==> config.mk <==
export PLATFORM = asap7
export DESIGN_NAME = tar_sequencer
export DESIGN_NICKNAME = d
export VERILOG_FILES = /design/src/rtl/tar_sequencer.sv
export SDC_FILE = /design/constraint.sdc
export NUM_CORES = 1
export LEC_CHECK = 0
export ABC_CLOCK_PERIOD_IN_PS = 330
export BUFFER_PORTS_ARGS = -buffer_cell BUFx3_ASAP7_75t_R
export CAP_MARGIN = 20
export CORE_ASPECT_RATIO = 0.7
export CORE_UTILIZATION = 35
export CORNER = BC
export CTS_CLUSTER_DIAMETER = 10
export DETAILED_ROUTE_END_ITERATION = 8
export PLACE_DENSITY_LB_ADDON = 0.3
export SLEW_MARGIN = 25
export SYNTH_ARGS = -nofsm -noshare
export SYNTH_HDL_FRONTEND = slang
export SYNTH_SLANG_ARGS = --single-unit
==> constraint.sdc <==
# times in ps, capacitances in fF
create_clock -name tck_i -period 330 [get_ports tck_i]
set_clock_uncertainty 15 [all_clocks]
set_input_delay 16.5 -clock tck_i [delete_from_list [all_inputs] [get_ports tck_i]]
set_output_delay 16.5 -clock tck_i [all_outputs]
set_load 1 [all_outputs]
==> src/rtl/tar_sequencer.sv <==
// JTAG master sequencer: walks a downstream TAP through IR/DR shifts and TAP resets.
// Define TAR_SEQ_IDLE_WAIT_EN to add IDLE_CYCLES Run-Test/Idle cycles after each shift.
module tar_sequencer #(
  parameter int unsigned MAX_LEN      = 32,
  parameter int unsigned RESET_CYCLES = 5,
  parameter int unsigned IDLE_CYCLES  = 4,
  localparam int unsigned LenW        = $clog2(MAX_LEN + 1)
) (
  input  logic               tck_i,
  input  logic               trst_i,
  output logic               tms_o,
  output logic               tdi_o,
  input  logic               tdo_i,
  input  logic               cmd_valid_i,
  output logic               cmd_ready_o,
  input  logic               cmd_reset_i,
  input  logic               cmd_ir_i,
  input  logic [LenW-1:0]    cmd_len_i,
  input  logic [MAX_LEN-1:0] cmd_data_i,
  output logic               rsp_valid_o,
  output logic [MAX_LEN-1:0] rsp_data_o
);

  localparam int unsigned IdxW   = (MAX_LEN > 1) ? $clog2(MAX_LEN) : 1;
  // One counter serves both the reset run and the post-shift wait.
  localparam int unsigned AuxMax = (RESET_CYCLES > IDLE_CYCLES) ? RESET_CYCLES : IDLE_CYCLES;
  localparam int unsigned AuxW   = (AuxMax > 1) ? $clog2(AuxMax) : 1;

  typedef enum logic [3:0] {
    StReset,
    StIdle,
    StSelDr,
    StSelIr,
    StCapture,
    StEnterShift,
    StShift,
    StUpdate,
    StReturn
`ifdef TAR_SEQ_IDLE_WAIT_EN
    , StWait
`endif
  } state_e;

  state_e             state_q, state_d;
  logic [AuxW-1:0]    aux_cnt_q, aux_cnt_d;
  logic [IdxW-1:0]    bit_cnt_q, bit_cnt_d;
  logic [IdxW-1:0]    len_m1_q, len_m1_d;
  logic               ir_q, ir_d;
  logic [MAX_LEN-1:0] data_q, data_d;
  logic [MAX_LEN-1:0] rsp_data_q, rsp_data_d;
  logic [LenW-1:0]    len_clamp;
  logic               last_bit;

  always_ff @(posedge tck_i) begin
    if (trst_i) begin
      state_q    <= StReset;
      aux_cnt_q  <= '0;
      bit_cnt_q  <= '0;
      len_m1_q   <= '0;
      ir_q       <= 1'b0;
      data_q     <= '0;
      rsp_data_q <= '0;
    end else begin
      state_q    <= state_d;
      aux_cnt_q  <= aux_cnt_d;
      bit_cnt_q  <= bit_cnt_d;
      len_m1_q   <= len_m1_d;
      ir_q       <= ir_d;
      data_q     <= data_d;
      rsp_data_q <= rsp_data_d;
    end
  end

  always_comb begin
    state_d     = state_q;
    aux_cnt_d   = aux_cnt_q;
    bit_cnt_d   = bit_cnt_q;
    len_m1_d    = len_m1_q;
    ir_d        = ir_q;
    data_d      = data_q;
    rsp_data_d  = rsp_data_q;
    tms_o       = 1'b0;
    tdi_o       = 1'b0;
    cmd_ready_o = 1'b0;
    rsp_valid_o = 1'b0;
    len_clamp   = (cmd_len_i > LenW'(MAX_LEN)) ? LenW'(MAX_LEN) : cmd_len_i;
    last_bit    = (bit_cnt_q == len_m1_q);

    unique case (state_q)
      StReset: begin
        tms_o = 1'b1;
        if (aux_cnt_q == AuxW'(RESET_CYCLES - 1)) begin
          aux_cnt_d = '0;
          state_d   = StIdle;
        end else begin
          aux_cnt_d = aux_cnt_q + AuxW'(1);
        end
      end
      StIdle: begin
        cmd_ready_o = 1'b1;
        if (cmd_valid_i) begin
          rsp_data_d = '0;
          if (cmd_reset_i) begin
            aux_cnt_d = '0;
            state_d   = StReset;
          end else if (len_clamp == '0) begin
            // Zero-length shift: no TAP traffic, just the response pulse.
            state_d = StReturn;
          end else begin
            ir_d     = cmd_ir_i;
            len_m1_d = IdxW'(len_clamp - LenW'(1));
            data_d   = cmd_data_i;
            state_d  = StSelDr;
          end
        end
      end
      StSelDr: begin
        tms_o   = 1'b1;
        state_d = ir_q ? StSelIr : StCapture;
      end
      StSelIr: begin
        tms_o   = 1'b1;
        state_d = StCapture;
      end
      StCapture: begin
        state_d = StEnterShift;
      end
      StEnterShift: begin
        bit_cnt_d = '0;
        state_d   = StShift;
      end
      StShift: begin
        tdi_o                 = data_q[bit_cnt_q];
        tms_o                 = last_bit;
        rsp_data_d[bit_cnt_q] = tdo_i;
        bit_cnt_d             = bit_cnt_q + IdxW'(1);
        if (last_bit) begin
          state_d = StUpdate;
        end
      end
      StUpdate: begin
        tms_o   = 1'b1;
        state_d = StReturn;
      end
      StReturn: begin
        rsp_valid_o = 1'b1;
`ifdef TAR_SEQ_IDLE_WAIT_EN
        aux_cnt_d   = '0;
        state_d     = StWait;
`else
        state_d     = StIdle;
`endif
      end
`ifdef TAR_SEQ_IDLE_WAIT_EN
      StWait: begin
        if (aux_cnt_q == AuxW'(IDLE_CYCLES - 1)) begin
          aux_cnt_d = '0;
          state_d   = StIdle;
        end else begin
          aux_cnt_d = aux_cnt_q + AuxW'(1);
        end
      end
`endif
      default: begin
        state_d = StReset;
      end
    endcase
  end

  assign rsp_data_o = rsp_data_q;

endmodule

==> asap7_excerpts/config.mk <==
# From asap7/config.mk (excerpt)
# A value set with ?= is a default, which the design's own settings replace.
export DONT_USE_CELLS          = *x1p*_ASAP7* *xp*_ASAP7*
export DONT_USE_CELLS          += SDF* ICG*
export IO_PLACER_H             ?= M4
export IO_PLACER_V             ?= M5
export MIN_ROUTING_LAYER       ?= M2
export MIN_CLK_ROUTING_LAYER   ?= M4
export MAX_ROUTING_LAYER       ?= M7
==> asap7_excerpts/tech.lef <==
# From asap7/lef/asap7_tech_1x_201209.lef (excerpt)
LAYER M2
  TYPE ROUTING ;
  DIRECTION HORIZONTAL ;
  WIDTH 0.018 ;
  PITCH 0.045 0.036 ;
END M2
LAYER M3
  TYPE ROUTING ;
  DIRECTION VERTICAL ;
  PITCH 0.036 ;
  WIDTH 0.018 ;
END M3
LAYER M4
  TYPE ROUTING ;
  DIRECTION HORIZONTAL ;
  PITCH 0.048 ;
  WIDTH 0.024 ;
END M4
LAYER M5
  TYPE ROUTING ;
  DIRECTION VERTICAL ;
  PITCH 0.048 ;
  WIDTH 0.024 ;
END M5
LAYER M6
  TYPE ROUTING ;
  DIRECTION HORIZONTAL ;
  PITCH 0.064 ;
  WIDTH 0.032 ;
END M6
LAYER M7
  TYPE ROUTING ;
  DIRECTION VERTICAL ;
  PITCH 0.064 ;
  WIDTH 0.032 ;
  TYPE ROUTING ;
  DIRECTION VERTICAL ;
END M7
# From asap7/lef/asap7sc7p5t_28_R_1x_220121a.lef (excerpt)
SITE asap7sc7p5t
  CLASS CORE ;
  SIZE 0.054 BY 0.270 ;
END asap7sc7p5t
==> asap7_excerpts/setRC.tcl <==
# From asap7/setRC.tcl (excerpt)
# Resistance in kohm and capacitance in fF, per um of wire. Final timing uses extracted values instead.
set_layer_rc -layer M2 -resistance 4.62311E-02 -capacitance 1.84542E-01
set_layer_rc -layer M3 -resistance 3.63251E-02 -capacitance 1.53955E-01
set_layer_rc -layer M4 -resistance 2.03083E-02 -capacitance 1.89434E-01
set_layer_rc -layer M5 -resistance 1.93005E-02 -capacitance 1.71593E-01
set_layer_rc -layer M6 -resistance 1.18619E-02 -capacitance 1.76146E-01
set_layer_rc -layer M7 -resistance 1.25311E-02 -capacitance 1.47030E-01
set_wire_rc -signal -resistance 3.23151E-02 -capacitance 1.73323E-01
set_wire_rc -clock -resistance 5.13971E-02 -capacitance 1.44549E-01
==> asap7_excerpts/cells.lib <==
/* Excerpt of the cell library that the flow read, with its values unchanged. It holds, for a
   selection of cell families, the type with the most instances after synthesis (run 1). Some cells
   of the worst setup path after layout (run 1) are included. Delay tables are given for some arcs
   of that path, cut to the rows and columns near its slews and loads. Where several tables fit an
   arc's edges, the slowest sets its delay; tables that set no delay on this path are left out.
   Further tables are examples, with their first few index points only. All files have the units and
   conditions of the first. Everything else is left out. */
/* asap7/lib/NLDM/asap7sc7p5t_AO_RVT_FF_nldm_211120.lib.gz */
library (asap7sc7p5t_AO_RVT_FF_nldm_211120) {
  delay_model : table_lookup;
  capacitive_load_unit (1,ff);
  leakage_power_unit : "1pW";
  time_unit : "1ps";
  voltage_unit : "1V";
  nom_temperature : 0;
  nom_voltage : 0.77;
  operating_conditions (PVT_0P77V_0C) {
    process : 1;
    temperature : 0;
    voltage : 0.77;
  }
  lu_table_template (delay_template_7x7_x1) {
    variable_1 : input_net_transition;
    variable_2 : total_output_net_capacitance;
  }
  cell (AO21x1_ASAP7_75t_R) {
    area : 0.08748;
    pin (Y) {
      direction : output;
      function : "(A1 * A2) + (B)";
      timing () {
        related_pin : "B";
        timing_sense : positive_unate;
        timing_type : combinational;
        when : "(!A1 * A2)";
        cell_fall (delay_template_7x7_x1) {
          index_1 ("5, 10");
          index_2 ("0.72, 1.44");
          values ( \
            "14.9859, 17.1689", \
            "16.1007, 18.2854" \
          );
        }
      }
    }
    pin (A1) {
      direction : input;
      capacitance : 0.620008;
      rise_capacitance : 0.620008;
      fall_capacitance : 0.611597;
    }
    pin (A2) {
      direction : input;
      capacitance : 0.634173;
      rise_capacitance : 0.634173;
      fall_capacitance : 0.634001;
    }
    pin (B) {
      direction : input;
      capacitance : 0.634463;
      rise_capacitance : 0.626818;
      fall_capacitance : 0.634463;
    }
  }
  cell (AO32x1_ASAP7_75t_R) {
    area : 0.11664;
    pin (Y) {
      direction : output;
      function : "(A1 * A2 * A3) + (B1 * B2)";
      timing () {
        related_pin : "B2";
        timing_sense : positive_unate;
        timing_type : combinational;
        when : "(A1 * A2 * !A3 * B1)";
        cell_fall (delay_template_7x7_x1) {
          index_1 ("5, 10");
          index_2 ("0.72, 1.44, 2.88");
          values ( \
            "20.9491, 23.4262, 27.5459", \
            "22.3644, 24.8512, 28.9608" \
          );
        }
      }
    }
    pin (A1) {
      direction : input;
      capacitance : 0.555933;
      rise_capacitance : 0.551033;
      fall_capacitance : 0.555933;
    }
    pin (A2) {
      direction : input;
      capacitance : 0.469737;
      rise_capacitance : 0.469737;
      fall_capacitance : 0.466388;
    }
    pin (A3) {
      direction : input;
      capacitance : 0.517448;
      rise_capacitance : 0.517448;
      fall_capacitance : 0.513832;
    }
    pin (B1) {
      direction : input;
      capacitance : 0.485909;
      rise_capacitance : 0.485159;
      fall_capacitance : 0.485909;
    }
    pin (B2) {
      direction : input;
      capacitance : 0.443089;
      rise_capacitance : 0.443089;
      fall_capacitance : 0.437955;
    }
  }
}
/* asap7/lib/NLDM/asap7sc7p5t_INVBUF_RVT_FF_nldm_220122.lib.gz */
library (asap7sc7p5t_INVBUF_RVT_FF_nldm_211120) {
  lu_table_template (delay_template_7x7_x1) {
    variable_1 : input_net_transition;
    variable_2 : total_output_net_capacitance;
  }
  cell (BUFx3_ASAP7_75t_R) {
    area : 0.08748;
    pin (Y) {
      direction : output;
      function : "A";
      timing () {
        related_pin : "A";
        timing_sense : positive_unate;
        timing_type : combinational;
        cell_fall (delay_template_7x7_x1) {
          index_1 ("5, 10");
          index_2 ("1.44, 2.88");
          values ( \
            "12.1753, 13.7857", \
            "13.7892, 15.4008" \
          );
        }
      }
    }
    pin (A) {
      direction : input;
      capacitance : 0.693513;
      rise_capacitance : 0.693366;
      fall_capacitance : 0.693513;
    }
  }
  cell (INVx1_ASAP7_75t_R) {
    area : 0.04374;
    leakage_power () {
      value : 32.6162;
    }
    pin (Y) {
      direction : output;
      function : "!A";
      timing () {
        related_pin : "A";
        timing_sense : negative_unate;
        timing_type : combinational;
        cell_fall (delay_template_7x7_x1) {
          index_1 ("40, 80");
          index_2 ("1.44, 2.88, 5.76, 11.52");
          values ( \
            "13.0167, 18.6943, 27.2499, 40.9069", \
            "16.525, 24.021, 35.6269, 53.035" \
          );
        }
      }
    }
    pin (A) {
      direction : input;
      capacitance : 0.683716;
      rise_capacitance : 0.683678;
      fall_capacitance : 0.683716;
    }
  }
}
/* asap7/lib/NLDM/asap7sc7p5t_OA_RVT_FF_nldm_211120.lib.gz */
library (asap7sc7p5t_OA_RVT_FF_nldm_211120) {
  lu_table_template (delay_template_7x7_x1) {
    variable_1 : input_net_transition;
    variable_2 : total_output_net_capacitance;
  }
  cell (OA211x2_ASAP7_75t_R) {
    area : 0.11664;
    leakage_power () {
      value : 109.87;
    }
    pin (Y) {
      direction : output;
      function : "(A1 * B * C) + (A2 * B * C)";
      timing () {
        related_pin : "C";
        timing_sense : positive_unate;
        timing_type : combinational;
        when : "(A1 * A2 * B)";
        cell_fall (delay_template_7x7_x1) {
          index_1 ("20, 40");
          index_2 ("1.44, 2.88");
          values ( \
            "31.9513, 34.8739", \
            "39.046, 41.9706" \
          );
        }
      }
    }
    pin (A1) {
      direction : input;
      capacitance : 0.541166;
      rise_capacitance : 0.536639;
      fall_capacitance : 0.541166;
    }
    pin (A2) {
      direction : input;
      capacitance : 0.570419;
      rise_capacitance : 0.570067;
      fall_capacitance : 0.570419;
    }
    pin (B) {
      direction : input;
      capacitance : 0.437017;
      rise_capacitance : 0.437017;
      fall_capacitance : 0.430291;
    }
    pin (C) {
      direction : input;
      capacitance : 0.447261;
      rise_capacitance : 0.447261;
      fall_capacitance : 0.439142;
    }
  }
}
/* asap7/lib/NLDM/asap7sc7p5t_SEQ_RVT_FF_nldm_220123.lib */
library (asap7sc7p5t_SEQ_RVT_FF_nldm_220123) {
  lu_table_template (delay_template_7x7) {
    variable_1 : input_net_transition;
    variable_2 : total_output_net_capacitance;
  }
  power_lut_template (passive_power_template_7x1) {
    variable_1 : input_transition_time;
  }
  cell (DFFHQNx1_ASAP7_75t_R) {
    area : 0.2916;
    leakage_power () {
      value : 150.698;
    }
    pin (QN) {
      direction : output;
      function : "IQN";
    }
    pin (CLK) {
      direction : input;
      capacitance : 0.52201;
      rise_capacitance : 0.517449;
      fall_capacitance : 0.52201;
      internal_power () {
        when : "(!D * !QN)";
        fall_power (passive_power_template_7x1) {
          index_1 ("5, 10, 20");
          values ( \
            "0.729938, 0.724046, 0.718802" \
          );
        }
      }
    }
    pin (D) {
      direction : input;
      capacitance : 0.62135;
      rise_capacitance : 0.62135;
      fall_capacitance : 0.619256;
    }
    ff (IQN,IQNN) {
      clocked_on : "CLK";
      next_state : "!D";
    }
  }
  cell (DFFHQNx2_ASAP7_75t_R) {
    area : 0.30618;
    pin (QN) {
      direction : output;
      function : "IQN";
      timing () {
        related_pin : "CLK";
        timing_sense : non_unate;
        timing_type : rising_edge;
        cell_rise (delay_template_7x7) {
          index_1 ("10, 20, 40");
          index_2 ("11.52, 23.04");
          values ( \
            "60.8703, 77.5924", \
            "63.422, 80.1542", \
            "67.1841, 83.9162" \
          );
        }
      }
    }
    pin (CLK) {
      direction : input;
      capacitance : 0.521959;
      rise_capacitance : 0.517415;
      fall_capacitance : 0.521959;
    }
    pin (D) {
      direction : input;
      capacitance : 0.621553;
      rise_capacitance : 0.621553;
      fall_capacitance : 0.619432;
    }
    ff (IQN,IQNN) {
      clocked_on : "CLK";
      next_state : "!D";
    }
  }
}
* The excerpt's cells in the synthesized netlist (run 1)
Cells by type:
- DFFHQNx1 | number 82, area of all instances 23.911 um^2
- INVx1 | number 69, area of all instances 3.018 um^2
- OA211x2 | number 47, area of all instances 5.482 um^2
- AO21x1 | number 23, area of all instances 2.012 um^2
- AO32x1 | number 14, area of all instances 1.633 um^2
- BUFx3 | number 3, area of all instances 0.262 um^2
- types not in the excerpt (29) | number 273, area of all instances 27.133 um^2
- total | number 511, area of all instances 63.452 um^2

* Slew, load and delay along the final worst setup path (run 1)
Extracted parasitics: loads include the wires, and delays are computed at the effective capacitance, not at the whole load.
Launch: path type reg-to-output, launch clock arrival 49.3 ps
Arc by arc:
- DFFHQNx2 | arc CLK -> QN, edges rise -> rise, wire delay to the input 0.0 ps, input transition 21.2 ps, fanout 16, load 12.48 fF, cell delay 64.2 ps
- INVx1 | arc A -> Y, edges rise -> fall, wire delay to the input 2.3 ps, input transition 50.6 ps, fanout 9, load 5.46 fF, cell delay 28.2 ps
- OA211x2 | arc C -> Y, edges fall -> fall, wire delay to the input 0.6 ps, input transition 38.1 ps, fanout 1, load 0.67 fF, cell delay 36.8 ps
- AO21x1 | arc B -> Y, edges fall -> fall, wire delay to the input 0.0 ps, input transition 9.4 ps, fanout 1, load 0.55 fF, cell delay 15.4 ps
- AO32x1 | arc B2 -> Y, edges fall -> fall, wire delay to the input 0.0 ps, input transition 7.3 ps, fanout 1, load 0.73 fF, cell delay 21.6 ps
- AO221x1 | arc C -> Y, edges fall -> fall, wire delay to the input 0.0 ps, input transition 9.1 ps, fanout 1, load 0.91 fF, cell delay 22.5 ps
- OA21x2 | arc A2 -> Y, edges fall -> fall, wire delay to the input 0.1 ps, input transition 9.9 ps, fanout 1, load 1.78 fF, cell delay 18.7 ps
- BUFx3 | arc A -> Y, edges fall -> fall, wire delay to the input 0.5 ps, input transition 9.4 ps, fanout 1, load 1.18 fF, cell delay 13.3 ps
End of the path: arrival 273.8 ps, data required time 298.5 ps, slack 24.7 ps

==> flow_summary.ini, run 1 <==
[synth]
seq_area_frac_synth_pct = 37.68
yosysUniqueCellTypes = 35
synth_simple_gate_area_share_pct = 24.43
ys_warn_count = 1
synth.net_count = 555
combinational_family_with_the_most_area_after_synthesis = compound AO/OA/AOI/OAI gates
post_synth_xor_area_fraction_pct = 1.517
synth_area_um2 = 63.45
synthCells = 511
synth_adder_area_share_pct = 0
synth-seq-cells = 82
compound_gate_fraction_of_synth_area_pct = 25.90
mean_instance_size_in_the_synthesized_netlist_um2 = 0.1242

[die]
die_outline_area_um2 = 240.0
coreArea_um2 = 177.5
placementRows = 41
initial_cell_density_of_the_core_pct = 35.74
ios = 80
dieHeight_um = 13.27
die_w_um = 18.09

[power_and_ir_drop]
power.static_leakage_nw = 55.91
worst_ir_drop_vdd_mv = 3.457
areal_power_density_over_the_cells_mw_per_mm2 = 10410

[grt]
maximum_number_of_pins_on_one_net_before_global_route_repair = 55
grt_remaining_overflow = 0
grt_pass1_wl_um = 2453
grt_pass1_vias = 5078
grt_use_total_pct = 7.926

[worst_setup_path]
critPathLaunchType = flip-flop
critical_path_required_ps = 299
worst-r2r-cell-count = 8
crit_type = reg -> out
path_max_fanout = 16
cp.arrival_ps = 274
worstSetupEndpointType = output pin

[routing]
num_vias = 5323
detail_route_antenna_nets = 0
m3_wl_post_dr_um = 635
remaining_drc_errors = 0
routed.top_layer = M5
route.detailed.vias_per_inst = 6.986
totalWireLength_um = 1548
wire_per_inst_um = 2.031
drt-m2-wl_um = 689
initialDrtViolationCount = 178
drt_pass1_iterations = 4
routed-wl-m4_um = 178

[clocking]
clk_transition_reported_paths_ps = 23
clock_latency_ps = 50
cts.sink_count = 82
cts.repair_timing.setup_buffer_count = 0
total_clock_buffers_created_by_cts = 9
cts_max_level = 3
cts_tree = done
cts_root_buffer = BUFx4
maximum_buffer_depth_of_the_clock_tree = 2

[sta]
clock_period_minus_final_worst_setup_slack_ps = 305.3
rsz0062_at_grt = no
final-max-slew-violation-count = 0
post-route-worst-setup-slack_ps = 24.67
max_slew_margin_vs_limit_pct = 64.33
worstMarginPinSlew_ps = 114.2
totalNegativeSetupSlack_ps = 0
fin_crit_share_pct = 92.52
setup_violations = 0
final-hold-violation-count = 0
fmax_mhz = 3275

[finish]
layout_commonest_cell = BUFx2
final_layout_size_suffix_gt1_share_pct = 50.29
num_antenna_cells = 0
finalNetCount = 719
area_overhead_of_the_layout_relative_to_synthesis_pct = 27.30
final_util_pct = 45.50
final_cell_mix = BUFx2 (106), BUFx3 (83), DFFHQNx1 (81), INVx1 (69), OA211x2 (47)

[hold_path]
timing.hold.worst_path_depth = 4
hold_class = in -> reg

[place]
port_buffers = 79
gp_congestion = 0.5475
hpwlAfterDp_um = 1044
placement_stage_worst_setup_slack_ps = 59.27

[flow_run]
cap_violations = 0

[status]
status = finished, final reports clean
[final timing paths]
| kind | from | endpoint | slack (ps) |
|---|---|---|---|
| max reg2reg | state_q[0]$_SDFFE_PP0P_ | len_m1_q[3]$_SDFFE_PP0P_ | 37 |
| max | bit_cnt_q[0]$_SDFFE_PP0P_ | tdi_o | 25 |
| min reg2reg | len_m1_q[2]$_SDFFE_PP0P_ | len_m1_q[2]$_SDFFE_PP0P_ | 31 |
| min | cmd_valid_i | rsp_data_o[31]$_SDFFE_PP0P_ | 2 |
[state kept, by name (all words and copies together) (netlist names)]
name / flops
state_q: 4
len_m1_q: 5
bit_cnt_q: 5
ir_q: 1
data_q: 32
aux_cnt_q: 3
rsp_data_o: 32
[layer usage]
layer / track usage (%) / vias up
M1: - / 2087
M2: 21.00 / 2843
M3: 13.03 / 340
M4: 3.153 / 53
M5: 2.119 / 0
M6: 0 / 0
M7: 0 / -
[critical path, cell delays in order (launching register included)]
cell and delay, ps:
DFFHQNx2 64, INVx1 28, OA211x2 37, AO21x1 15, AO32x1 22, AO221x1 23
OA21x2 19, BUFx3 13
[final cells by class]
class | count | area [um^2]
fill | 932 | 96.77
inverter | 71 | 3.149
multi-input combinational | 320 | 32.89
clock inverter | 4 | 0.9040
sequential | 82 | 23.93
clock buffer | 12 | 2.231
timing repair buffer | 191 | 15.28
tap | 82 | 2.391
[timing repair]
action                                  CTS  global route
endpoints found under the setup margin    0             1
hold buffers                            106             0
resized for setup                         0             1
hold endpoints to repair                 65             0
[power breakdown]
group	switching (W)	total (W)	internal [W]
clock	0.000161	0.000360	0.000198
sequential	0.00000602	0.000389	0.000383
combinational	0.0000390	0.0000928	0.0000538
[cells by family (layout without fill, tap and decap cells)]
| logic type | after synthesis | after routing |
|---|---|---|
| simple gates | 172 | 172 |
| flops | 82 | 82 |
| compound gates | 142 | 142 |
| xor+xnor | 6 | 6 |
| buf+inv | 109 | 278 |
[metrics by stage]
| step | cell area (um^2) | std cells | hold WS [ps] | total power, W |
|---|---|---|---|---|
| floorplan | 63.45 | 511 | 12.58 | 0.0004514 |
| global placement | 69.90 | 640 | 23.10 | 0.0004714 |
| detailed placement | 69.90 | 640 | 23.16 | 0.0004719 |
| CTS | 80.76 | 762 | 1.077 | 0.0008424 |
| global route | 80.77 | 762 | 0.4836 | 0.0008591 |
| finish | 80.77 | 762 | 2.254 | 0.0008411 |
[Yosys cell counts (all sizes together)]
master | number | share of area (%)
DFFHQN | 82 | 38
INV | 71 | 5.0
OA211 | 47 | 8.6
NAND2 | 43 | 6.0
BUF | 38 | 5.5
NOR2 | 32 | 4.5
AND2 | 24 | 3.4
OR2 | 24 | 3.3
AO21 | 23 | 3.2
OA21 | 23 | 3.7
AND3 | 19 | 2.6
OR3 | 17 | 2.4
AO221 | 16 | 3.7
AO32 | 14 | 2.6
AND4 | 9 | 1.4
AOI21 | 7 | 1.3
OA33 | 5 | 1.1
AOI211 | 4 | 1.1
XNOR2 | 3 | 0.76
XOR2 | 3 | 0.76
AO22 | 2 | 0.41
OR4 | 2 | 0.32
NAND3 | 1 | 0.25
OAI21 | 1 | 0.18
OR5 | 1 | 0.18
Note: power is estimated with default switching activity, not from simulation.
==> run 2: changes to the inputs <==
--- a/config.mk
+++ b/config.mk
@@ -9,7 +9,7 @@
 export BUFFER_PORTS_ARGS = -buffer_cell BUFx3_ASAP7_75t_R
 export CAP_MARGIN = 20
 export CORE_ASPECT_RATIO = 0.7
-export CORE_UTILIZATION = 35
+export CORE_UTILIZATION = 50
 export CORNER = BC
 export CTS_CLUSTER_DIAMETER = 10
 export DETAILED_ROUTE_END_ITERATION = 8
==> flow_summary.ini, run 2 (same netlist as run 1, synthesis figures left out) <==
[finish]
area_overhead_of_the_layout_relative_to_synthesis_pct = 22.86
final_cell_mix = BUFx2 (95), BUFx3 (84), DFFHQNx1 (82), INVx1 (69), OA211x2 (47)
ff_latch_area_um2 = 23.91
num_antenna_cells = 0
fillers = 636
final_layout_size_suffix_gt1_share_pct = 49.18
area_occupied_by_multi_input_gates_um2 = 32.89
finalNetCount = 706
layout_commonest_cell = BUFx2

[clocking]
total_clock_buffers_created_by_cts = 9
cts_max_level = 3
cts.repair_timing.setup_buffer_count = 0
cts.sink_count = 82
postCtsResizedCells = 0
cts_root_buffer = BUFx4
cts_hold_buf = 83
clk_transition_reported_paths_ps = 20
clock_latency_ps = 48
cts_tree = done
maximum_buffer_depth_of_the_clock_tree = 2

[grt]
grt_use_total_pct = 10.10
grt_pass1_vias = 4997
grt_remaining_overflow = 0
maximum_number_of_pins_on_one_net_before_global_route_repair = 55
globalRoutem3Util_pct = 18.67
grt-busiest-layer = M2
grt_pass1_wl_um = 2366
global_routing_m2_resource_utilization_pct = 24.25
grtUsagem4_pct = 3.647

[sta]
post-route-worst-setup-slack_ps = 26.92
fmax_mhz = 3299
rsz0062_at_grt = no
max_slew_margin_vs_limit_pct = 65.21
worstMarginPinSlew_ps = 111.3
totalNegativeSetupSlack_ps = 0
setup_violations = 0
final-max-slew-violation-count = 0
final-hold-violation-count = 0
fin_crit_share_pct = 91.84
clock_period_minus_final_worst_setup_slack_ps = 303.1

[worst_setup_path]
timing.rr.end = len_m1_q[0]$_SDFFE_PP0P_
critical_path_required_ps = 299
r2r_setup_slack_ps = 47
critical-path-max-stage-delay_ps = 62
crit_chain = BUFx6f > NAND2x1 > OA211x2 > AO21x1 > AO32x1 > AO221x1 > OA21x2 > BUFx3
timing.rr.start = state_q[0]$_SDFFE_PP0P_
worst_setup_path_startpoint = bit_cnt_q[1]$_SDFFE_PP0P_
path_delay_family = compound AO/OA/AOI/OAI gates
critPathBufInv = 2
crit_type = reg -> out
cp.arrival_ps = 272
crit_slowest_cell = DFFHQNx1
worst-r2r-cell-count = 8
worstSetupEndpointType = output pin
critPathLaunchType = flip-flop
path_max_fanout = 32

[hold_path]
min_to = data_q[24]$_SDFFE_PP0P_
hold_class = in -> reg
timing.hold.worst_path_depth = 4
hp-start = cmd_data_i[24]

[die]
die_w_um = 15.46
initial_cell_density_of_the_core_pct = 51.61
die_outline_area_um2 = 176.7
ios = 80
coreArea_um2 = 122.9
placementRows = 34
dieHeight_um = 11.43

[routing]
detail_route_antenna_nets = 0
route.detailed.vias_per_inst = 7.230
initialDrtViolationCount = 210
totalWireLength_um = 1474
wire_per_inst_um = 2.005
num_vias = 5314
remaining_drc_errors = 0
drt_pass1_iterations = 4

[place]
gp_congestion = 0.5820
placement_stage_worst_setup_slack_ps = 64.72
hpwlAfterDp_um = 957.6
port_buffers = 79

[power_and_ir_drop]
worst_ir_drop_vdd_mv = 3.145
areal_power_density_over_the_cells_mw_per_mm2 = 9257
power.static_leakage_nw = 54.16

[status]
status = finished, final reports clean

[flow_run]
cap_violations = 0
## run 2: cell type report
cell class,count,share of cell area [%]
Multi-Input combinational cell,320,42.19
Sequential cell,82,30.67
Timing Repair Buffer,178,18.40
Inverter,71,4.040
Tap cell,68,2.543
Clock buffer,15,2.057
Clock inverter,1,0.09351
## run 2: worst max path at each step
stage,to,slack (ps),depth (start not counted)
floorplan,rsp_data_o[5]$_SDFFE_PP0P_,106,9
global placement,rsp_data_o[5]$_SDFFE_PP0P_,68,6
detailed placement,rsp_data_o[5]$_SDFFE_PP0P_,65,6
CTS,tdi_o,29,8
global route,tdi_o,21,8
finish,tdi_o,27,8
## run 2: metal layers
layer | wire length [um] | up-vias | share of wire (%)
M7 | 0 | - | 0
M6 | 0 | 0 | 0
M5 | 57 | 0 | 3.9
M4 | 176 | 72 | 12
M3 | 678 | 381 | 46
M2 | 562 | 2800 | 38
M1 | - | 2061 | -
## run 2: stage by stage
stage          util [%]  total power [W]  cells  area, um^2  hold WS, ps
6_report          63.41        0.0007217    735       77.96        1.447
5_1_grt           63.41        0.0007354    735       77.96       0.1883
4_1_cts           62.88        0.0007183    726       77.30       0.1072
3_5_place_dp      56.59        0.0004714    627       69.58        23.21
3_3_place_gp      56.59        0.0004711    627       69.58        23.11
2_1_floorplan         -        0.0004514    511       63.45        12.58
## run 2: worst reg2reg max path, stage by stage (launching register included)
cell      delay (ps)
DFFHQNx1          59
INVx3             14
AND4x1            42
AND2x4            26
AND3x1            61
AND3x1            26
BUFx2             14
AOI211x1           7
BUFx2             19
## run 2: power breakdown
group | switching (W) | total, W | internal (W)
registers | 0.00000591 | 0.000390 | 0.000384
clock network | 0.000129 | 0.000242 | 0.000113
logic | 0.0000386 | 0.0000898 | 0.0000512
total | 0.000174 | 0.000722 | 0.000548
==> run 3: changes to the inputs <==
--- a/config.mk
+++ b/config.mk
@@ -9,7 +9,7 @@
 export BUFFER_PORTS_ARGS = -buffer_cell BUFx3_ASAP7_75t_R
 export CAP_MARGIN = 20
 export CORE_ASPECT_RATIO = 0.7
-export CORE_UTILIZATION = 50
+export CORE_UTILIZATION = 40
 export CORNER = BC
 export CTS_CLUSTER_DIAMETER = 10
 export DETAILED_ROUTE_END_ITERATION = 8
==> flow_summary.ini, run 3 (same netlist as run 1, synthesis figures left out) <==
[grt]
grt_pass1_vias = 4955
grt_use_total_pct = 8.839
maximum_number_of_pins_on_one_net_before_global_route_repair = 55
grt_remaining_overflow = 0
grt_pass1_wl_um = 2381

[status]
status = finished, final reports clean

[die]
coreArea_um2 = 154.0
dieHeight_um = 12.54
initial_cell_density_of_the_core_pct = 41.20
die_outline_area_um2 = 213.8
ios = 80
die_w_um = 17.05
placementRows = 38

[worst_setup_path]
critical_path_required_ps = 299
crit_type = reg -> out
path_delay_family = compound AO/OA/AOI/OAI gates
critPathLaunchType = flip-flop
crit_chain = BUFx6f > NAND2x1 > OA211x2 > AO21x1 > AO22x1 > AO221x1 > OA21x2 > BUFx3
critPathBufInv = 2
r2r_setup_slack_ps = 47
worstSetupEndpointType = output pin
path_max_fanout = 34
critical-path-max-stage-delay_ps = 58
cp.arrival_ps = 271
crit_slowest_cell = DFFHQNx1

[power_and_ir_drop]
p_clk_share_pct = 44.1
switchingPower_w = 0.0001889
combPwrFrac_pct = 10.7
worst_ir_drop_vdd_mv = 3.600
areal_power_density_over_the_cells_mw_per_mm2 = 10730
power.static_leakage_nw = 56.13
internal-power_w = 0.0006722
switching_fraction_of_total_power_pct = 21.94
power_frac_seq_pct = 45.2

[sta]
fmax_mhz = 3301
final-hold-violation-count = 0
final-max-slew-violation-count = 0
totalNegativeSetupSlack_ps = 0
fin_crit_share_pct = 91.79
setup_violations = 0
clock_period_minus_final_worst_setup_slack_ps = 302.9
finalHoldWorstSlack_ps = 2.676
worstMarginPinSlew_ps = 119.4
max_slew_margin_vs_limit_pct = 62.68
rsz0062_at_grt = no

[place]
hpwlAfterDp_um = 1017
port_buffers = 79
place.detailed.instances = 635
gp_congestion = 0.5907

[finish]
final_layout_size_suffix_gt1_share_pct = 50.00
final_util_pct = 52.10
area_overhead_of_the_layout_relative_to_synthesis_pct = 26.47
fillers = 784
num_antenna_cells = 0
final_cell_mix = BUFx2 (103), BUFx3 (84), DFFHQNx1 (82), INVx1 (69), OA211x2 (47)
finalNetCount = 717
fin_cells = 754
layout_commonest_cell = BUFx2

[clocking]
cts.sink_count = 82
cts_tree = done
maximum_buffer_depth_of_the_clock_tree = 2
cts.repair_timing.setup_buffer_count = 0
cts_root_buffer = BUFx4
total_clock_buffers_created_by_cts = 9
clk_transition_reported_paths_ps = 20
clock_latency_ps = 50
cts_max_level = 3

[routing]
initialDrtViolationCount = 180
remaining_drc_errors = 0
detail_route_antenna_nets = 0
route.detailed.vias_per_inst = 7.092
num_vias = 5347
wire_per_inst_um = 2.017
totalWireLength_um = 1521
drt_pass1_iterations = 4

[flow_run]
cap_violations = 0

[hold_path]
hold_class = in -> reg
## run 3: cell types whose count changed in the layout (fill, tap and decap cells not counted), sizes merged
cell  change
BUF      +11
## run 3: final timing paths
| check | cells past startpoint | endpoint | startpoint |
|---|---|---|---|
| setup reg to reg | 7 | data_q[14]$_SDFFE_PP0P_ | state_q[1]$_SDFFE_PP0P_ |
| hold reg to reg | 2 | rsp_data_o[6]$_SDFFE_PP0P_ | rsp_data_o[6]$_SDFFE_PP0P_ |
| setup / recovery | 8 | tdi_o | bit_cnt_q[1]$_SDFFE_PP0P_ |
| hold / removal | 4 | rsp_data_o[30]$_SDFFE_PP0P_ | trst_i |
## run 3: routing by layer
layer,wire (um),up-vias,global-route usage [%]
M7,0,-,0
M6,0,0,0
M4,173,67,3.366
M2,609,2838,21.34
M1,-,2083,-
M3,676,359,15.87
M5,61,0,2.917
## run 3: cell type report
cell class	count	area, um^2	area share, %
Multi-Input combinational cell	320	32.89	40.99
Sequential cell	82	23.91	29.80
Timing Repair Buffer	189	15.15	18.88
Inverter	71	3.149	3.924
Clock buffer	15	2.814	3.507
Tap cell	76	2.216	2.762
Clock inverter	1	0.1166	0.1453
## run 3: power by group through the flow
stage | Clock [W] | Sequential (W) | Combinational (W)
finish | 0.000380 | 0.000389 | 0.0000921
global route | 0.000394 | 0.000389 | 0.0000956
CTS | 0.000381 | 0.000389 | 0.0000912
detailed placement | 0 | 0.000404 | 0.0000675
global placement | 0 | 0.000404 | 0.0000670
floorplan | 0 | 0.000403 | 0.0000488
## run 3: worst reg2reg max path: stages, from the launching register on
cell      delay [ps]
DFFHQNx1          69
AND4x1            41
NAND2x1           12
OR3x1             24
BUFx6f            21
NAND2x1           59
OA211x2           23
BUFx2             13
## run 3: through the flow
step | area, um^2 | total power, W | setup slack (ps)
after floorplan | 63.45 | 0.0004514 | 106.0
after global placement | 69.81 | 0.0004710 | 72.07
after detailed placement | 69.81 | 0.0004716 | 65.00
after CTS | 80.25 | 0.0008617 | 27.51
after global routing | 80.25 | 0.0008785 | 19.09
final | 80.25 | 0.0008611 | 27.11
## run 3: repair_timing
| item | 4_1_cts | 5_1_grt |
|---|---|---|
| hold buffers | 103 | 0 |
| endpoints found under the hold margin | 65 | 0 |
| resized for setup | 0 | 0 |
